### src/rtl/seg7_scan_driver.sv
// Multiplexed 8-digit seven-segment scan driver with per-frame shadowing,
// PWM brightness, anti-ghost dead time and a frame-done strobe.
module seg7_scan_driver #(
  parameter int SCAN_DIV = 50000,
  parameter int DEAD_CYC = 500
) (
  input  logic        clk_clk,
  input  logic        reset_reset_n,
  input  logic [63:0] seg_data,
  input  logic [3:0]  bright,
  input  logic        blank,
  output logic [7:0]  seg_n,
  output logic [7:0]  dig_n,
  output logic        frame_done
);

  // Legal range: SCAN_DIV >= 2 and DEAD_CYC < SCAN_DIV.
  localparam int CNT_W = $clog2(SCAN_DIV);
  localparam logic [CNT_W-1:0] CNT_LAST  = CNT_W'(SCAN_DIV - 1);
  localparam logic [CNT_W-1:0] DEAD_LAST = CNT_W'((DEAD_CYC > 0) ? DEAD_CYC - 1 : 0);
  localparam bit HAS_DEAD = (DEAD_CYC > 0);

  typedef enum logic {
    S_DEAD = 1'b0,
    S_ON   = 1'b1
  } state_t;

  state_t           state, state_next;
  logic [2:0]       digit, digit_next;
  logic [CNT_W-1:0] slot_cnt, cnt_next;
  logic [3:0]       pwm_cnt, pwm_next;
  logic [63:0]      shadow_data, data_next;
  logic [3:0]       shadow_bright, bright_next;
  logic [7:0]       seg_n_next, dig_n_next, seg_byte;
  logic             frame_done_next;
  logic             slot_wrap, frame_start, gap, lit_next;

  always_comb begin
    state_next = state;
    slot_wrap  = (slot_cnt == CNT_LAST);
    cnt_next   = slot_wrap ? '0 : slot_cnt + 1'b1;
    digit_next = slot_wrap ? digit + 3'd1 : digit;
    pwm_next   = (pwm_cnt == 4'd14) ? 4'd0 : pwm_cnt + 4'd1;

    case (state)
      S_DEAD: if (!HAS_DEAD || slot_cnt == DEAD_LAST) state_next = S_ON;
      S_ON:   if (slot_wrap && HAS_DEAD) state_next = S_DEAD;
      default: state_next = S_DEAD;
    endcase

    // Shadows are captured during the first cycle of digit 0's slot; the
    // outputs for the following cycle must already see the captured values.
    frame_start = (digit == 3'd0) && (slot_cnt == '0);
    data_next   = frame_start ? seg_data : shadow_data;
    bright_next = frame_start ? bright : shadow_bright;

    // Without a dead window, the first cycle of every slot is kept dark so
    // two digits are never lit back to back.
    gap      = !HAS_DEAD && (cnt_next == '0);
    lit_next = (state_next == S_ON) && !gap && !blank && (pwm_next < bright_next);

    seg_byte   = data_next[{digit_next, 3'b000} +: 8];
    seg_n_next = lit_next ? ~seg_byte : 8'hFF;
    dig_n_next = lit_next ? ~(8'b1 << digit_next) : 8'hFF;

    frame_done_next = (digit_next == 3'd7) && (cnt_next == CNT_LAST);
  end

  always_ff @(posedge clk_clk) begin
    if (!reset_reset_n) begin
      state         <= S_DEAD;
      digit         <= 3'd0;
      slot_cnt      <= '0;
      pwm_cnt       <= 4'd0;
      shadow_data   <= 64'd0;
      shadow_bright <= 4'd0;
      seg_n         <= 8'hFF;
      dig_n         <= 8'hFF;
      frame_done    <= 1'b0;
    end else begin
      state         <= state_next;
      digit         <= digit_next;
      slot_cnt      <= cnt_next;
      pwm_cnt       <= pwm_next;
      shadow_data   <= data_next;
      shadow_bright <= bright_next;
      seg_n         <= seg_n_next;
      dig_n         <= dig_n_next;
      frame_done    <= frame_done_next;
    end
  end

endmodule

### config.mk
export PLATFORM = asap7
export DESIGN_NAME = seg7_scan_driver
export DESIGN_NICKNAME = d
export VERILOG_FILES = /design/src/rtl/seg7_scan_driver.sv
export SDC_FILE = /design/constraint.sdc
export NUM_CORES = 1
export LEC_CHECK = 0
export ABC_AREA = 1
export BUFFER_PORTS_ARGS = -buffer_cell BUFx2_ASAP7_75t_R
export CORE_AREA = 1 1 17.5 14.5
export CORNER = BC
export DETAILED_ROUTE_END_ITERATION = 6
export DIE_AREA = 0 0 18.5 15.5
export GPL_TIMING_DRIVEN = 0
export PLACE_DENSITY_LB_ADDON = 0.3
export SYNTH_ARGS = -nofsm -noshare
export SYNTH_HDL_FRONTEND = slang
export SYNTH_SLANG_ARGS = --single-unit
### constraint.sdc
# times in ps, capacitances in fF
create_clock -name clk_clk -period 295 [get_ports clk_clk]
set_input_delay 44.25 -clock clk_clk [delete_from_list [all_inputs] [get_ports clk_clk]]
set_output_delay 44.25 -clock clk_clk [all_outputs]
set_load 0.5 [all_outputs]
# [Yosys cells after proc, flatten, opt, wreduce, memory -nomap -nowiden]
# Index checks and enable logic that the tools add are counted.
[word_totals] register_bits=109 inputBits=71 output_inout_bits=17 word_cells=39
[op_classes] add_sub_neg=3 n_lt_le_gt_ge=1 n_eq_ne=5 n_shift=2 mux=8 bitwise=3 n_reduce_logical=8
[ops] cell="two-way mux 64 bit" count=1
[ops] cell="indexed part select 64 x 7 -> 8 bit" count=1
[ops] cell="equality test 16 bit, second input constant" count=2
[ops] cell="adder 16 x 1 -> 16 bit, second input constant" count=1
[ops] cell="equality test 16 x 9 -> 1 bit, second input constant" count=1
[ops] cell="logical NOT 16 bit" count=1
[ops] cell="two-way mux 16 bit" count=1
[ops] cell="NOT 8 bit" count=2
[ops] cell="two-way mux 4 bit" count=2
[ops] cell="left shift 1 x 3 -> 8 bit, first input constant" count=1
[ops] cell="adder 4 x 1 -> 4 bit, second input constant" count=1
[ops] cell="equality test 4 bit, second input constant" count=1
[ops] cell="logical AND 1 bit" count=4
[ops] cell="less-than comparator 4 bit" count=1
[ops] cell="adder 3 x 1 -> 3 bit, second input constant" count=1
[ops] cell="equality test 3 bit, second input constant" count=1
[ops] cell="logical NOT 3 bit" count=1
[ops] cell="two-way mux 3 bit" count=1
[ops] cell="two-way mux 1 bit" count=2
[ops] cell="one-hot mux 1 bit (2 select lines)" count=1
[ops] cell="AND reduction 2 bit" count=1
[ops] cell="logical NOT 1 bit" count=1
[ops] cell="NOT 1 bit" count=1

# [Depth between registers and ports, before layout]
[logic_depth] word_depth=6 mapped_depth=13 mapped_depth_nobuf=12

# [Worst setup path before layout]
# No wires, ideal clock.
[synth_timing] kind="reg-to-reg" start="reg slot_cnt[3]" end="reg seg_n[0]" setup_time_ps=14.9 t_arrival_ps=250.5 t_required_ps=280.1 setup_slack_ps=29.6 path_stages_with_launch=12 path_buffers=1 cell_sequence="DFFHQNx1 NOR2x1 NAND2x2 NOR2x1 NAND2x2 XNOR2x2 INVx3 BUFx3 OAI21x1 NAND2x1 AOI21x1 OAI21x1"
[synth_between] elab_chain_cells=6
[synth_lines] element="start: declaration" line_no="30" text="logic [CNT_W-1:0] slot_cnt, cnt_next;"
[synth_lines] element="start signal: assignment" line_no="83" text="slot_cnt <= cnt_next;"
[synth_lines] element="parallel branches: the longest is 6 deep, another holds two-way mux 64 bit"
[synth_lines] element="end signal: assignment" line_no="87" text="seg_n <= seg_n_next;"
[synth_lines] element="end: declaration" line_no="12" text="output logic [7:0] seg_n,"
# Parallel ways; which one is timed is not known.
# A chain may end at the register's enable or synchronous reset.

# [Worst setup path after layout]
[layout_timing] start="reg slot_cnt[8]" end="reg seg_n[7]"
# Same word-level chain as after synthesis.

==> flow_summary_export.csv <==
group,metric,value,unit
grt,grt_overflow,0,
worst_setup_path,path_cells,"INVx2 -> NOR2x1 -> NAND2x1 -> NOR2x2 -> NAND2x2 -> BUFx2 -> AND2x2 -> OAI21x1 -> NAND2x1 -> AOI21x1 -> OAI21x1",
worst_setup_path,slowest_stage,"DFFHQNx2",
sta,fin_crit_sh,95.20,%
clock_network,cts_tree,"done",
worst_setup_path,worst-path-buf-inv,2,
grt,grt_start_max_net_pins,18,
placement,dpl_worst_slack,1.529,ps
worst_setup_path,required,337,ps
sta,maxSlewHeadroom,79.32,%
final_layout,areaGrowthSynthToFinish,12.23,%
yosys,ys_warn_count,1,
hold_path,holdPathEnd,"shadow_data[20]",
final_layout,final_util,49.72,%
clock_network,ctsRootBufferMaster,"BUFx4",
die,core,217.9,sq um
flow_run,maxCapViolations,0,
die,die-height,15.50,um
clock_network,cts_max_path_buffers,2,
power,vdd_drop_max,4.821,mV
clock_network,cts.reportedPaths.clkPinSlew,23,ps
hold_path,hp-start,"seg_data[20]",
final_layout,antenna-diode-count,0,
yosys,synth_seq_area_share,32.93,%
yosys,postSynthCellCount,756,
power,p_leak,67.09,nW
yosys,synth_top_area_share,32.93,%
sta,setup_viol,0,
placement,place_congestion,0.5586,
worst_setup_path,critical_path.endpoint_type,"flip-flop",
yosys,synthFlopType,"DFFHQNx1",
die,io_pins,88,
final_layout,nNetsFinal,930,
detailed_routing,viasPerCell,6.526,
sta,rsz0062_at_grt,"false",
yosys,synthTopCellsByArea,"DFFHQNx1 33%, OAI21x1 11%, NOR2x1 9.9%, NAND2x1 9.4%, AOI21x1 7.2%",
worst_setup_path,slowest_delay,56,ps
yosys,synthTopCellsByCount,"109 x DFFHQNx1, 109 x NOR2x1, 104 x NAND2x1",
clock_network,cts_buffers,9,
sta,fin_crit,280.8,ps
final_layout,multi_input_area,57.37,sq um
detailed_routing,dr_total_vias,6278,
detailed_routing,drc_errors,0,
detailed_routing,wl_per_cell,1.916,um
clock_network,hold_buffers,0,
sta,worst_slew_pin_slew,66.18,ps
worst_setup_path,r2r_start,"slot_cnt[8]",
sta,tns,0,ps
yosys,synth_top_cell_by_area,"DFFHQNx1",
hold_path,holdPathStages,3,
sta,setup_ws,14.17,ps
sta,timing.hold.ws,8.616,ps
clock_network,numClockSinks,109,
die,std_cell_rows,49,
hold_path,min_path_type,"primary input to flip-flop",
worst_setup_path,critPathMaxFanout,10,
worst_setup_path,cp_top_family,"simple AND/OR/NAND/NOR gates",
die,die-area,286.8,sq um
grt,grt.total_usage,7.999,%
worst_setup_path,start_kind,"flip-flop",
detailed_routing,ant_nets,0,
worst_setup_path,r2r_end,"seg_n[7]",
final_layout,final_area,108.3,sq um
yosys,netlist_area,96.53,sq um
yosys,avgSynthCellArea,0.1277,sq um
grt,grt_pass1_wl,2916,um
yosys,synth_fp_nets,827,
sta,clock.fmax,3561,MHz
worst_setup_path,critical_path_class,"flip-flop to flip-flop",
placement,hpwl,1510,um
sta,slew_viol_final,0,
outcome,outcome,"completed",
worst_setup_path,arrival,323,ps
final_layout,drive_above_1_share,25.93,%
die,die_x,18.50,um
sta,clock_skew,3.577,ps
grt,grt_pass1_vias,5726,
yosys,yosysUniqueCellTypes,25,
final_layout,final-seq-area,31.80,sq um
sta,hold_viol,0,
detailed_routing,firstDrtPassIters,3,
detailed_routing,wl,1843,um
yosys,synth_seq_cells,109,
clock_network,htree_levels,3,
yosys,synthArstFlopShare,0,%
detailed_routing,drt_iter0_drc,64,
placement,port_buffers,86,
clock_network,insertion_delay,51,ps
worst_setup_path,rrSetupSlack,14,ps
final_layout,fillers,1173,
placement,post_dp_cell_area,105.7,sq um
worst_setup_path,rr_worst_depth,11,
die,start_util,44.30,%
power,power.density,12240,nW/um^2
state kept, by name, indices dropped and copies added, names as in the netlist:
register and count:
frame_done 1, shadow_data 64, slot_cnt 16, pwm_cnt 4, digit 3, seg_n 8, shadow_bright 4, dig_n 8
state 1
cell type report:
cell class                      instances  share of cell area [%]
Buffer                                 45                   3.862
Clock buffer                           13                   1.534
Clock inverter                          3                  0.2691
Inverter                               75                   3.122
Multi-Input combinational cell        527                   52.95
Sequential cell                       109                   29.35
Tap cell                               98                   2.638
Timing Repair Buffer                   92                   6.271
timing repair:
item,CTS,global route
pin swaps,0,1
gates resized for setup,1,4
endpoints found under the setup margin,1,8
setup buffers,0,6
kinds of logic (layout without fill, tap and decap cells):
family / count (synthesis) / in the layout / synth area share, %
simple gates: 360 / 360 / 38.92
buf+inv: 120 / 228 / 7.824
xor+xnor: 8 / 8 / 1.329
flops: 109 / 109 / 32.93
compound gates: 159 / 159 / 19.00
through the flow:
stage / power [mW] / instances
finish: 1.326 / 962
CTS: 1.332 / 956
floorplan: 0.9540 / 756
detailed placement: 1.009 / 940
global placement: 1.006 / 940
global route: 1.366 / 962
worst max-delay path by stage:
stage	cells after the start	from	slack, ps	to
floorplan	11	slot_cnt[3]	30	seg_n[0]
global placement	11	slot_cnt[0]	2	seg_n[6]
detailed placement	11	slot_cnt[0]	2	seg_n[6]
CTS	11	slot_cnt[8]	3	seg_n[6]
global route	11	slot_cnt[8]	3	seg_n[6]
finish	11	slot_cnt[8]	14	seg_n[7]
tightest hold or removal path: stages:
cell and delay, ps:
BUFx2 11, OAI21x1 11, NOR2x1 6
cell usage in the layout, fill, tap and decap left out, drive strengths merged:
master / instances
BUF: 150
NOR2: 111
DFFHQN: 109
NAND2: 107
OAI21: 90
INV: 78
AOI21: 60
AND2: 44
NOR3: 41
NAND3: 38
AND3: 17
XOR2: 6
AO21: 5
OA21: 4
XNOR2: 2
OR2: 1
OR5: 1
routing by layer:
layer  track usage, %  routed length (um)  up-vias  part of all wire [%]
M1                  -                   -     2615                     -
M2              22.50                 893     3334                    48
M3              12.85                 736      270                    40
M4              1.738                 149       57                   8.1
M5              2.386                  63        2                   3.4
M6                  0                   0        0                     0
M7                  0                   0        -                     0
power breakdown:
group          total, mW  leakage (nW)  switching [mW]  internal [mW]
Sequential         0.631          17.0          0.0186          0.612
Clock              0.340          1.59           0.194          0.147
Combinational      0.355          48.5           0.221          0.134
Note: power is estimated with default switching activity, not from simulation.
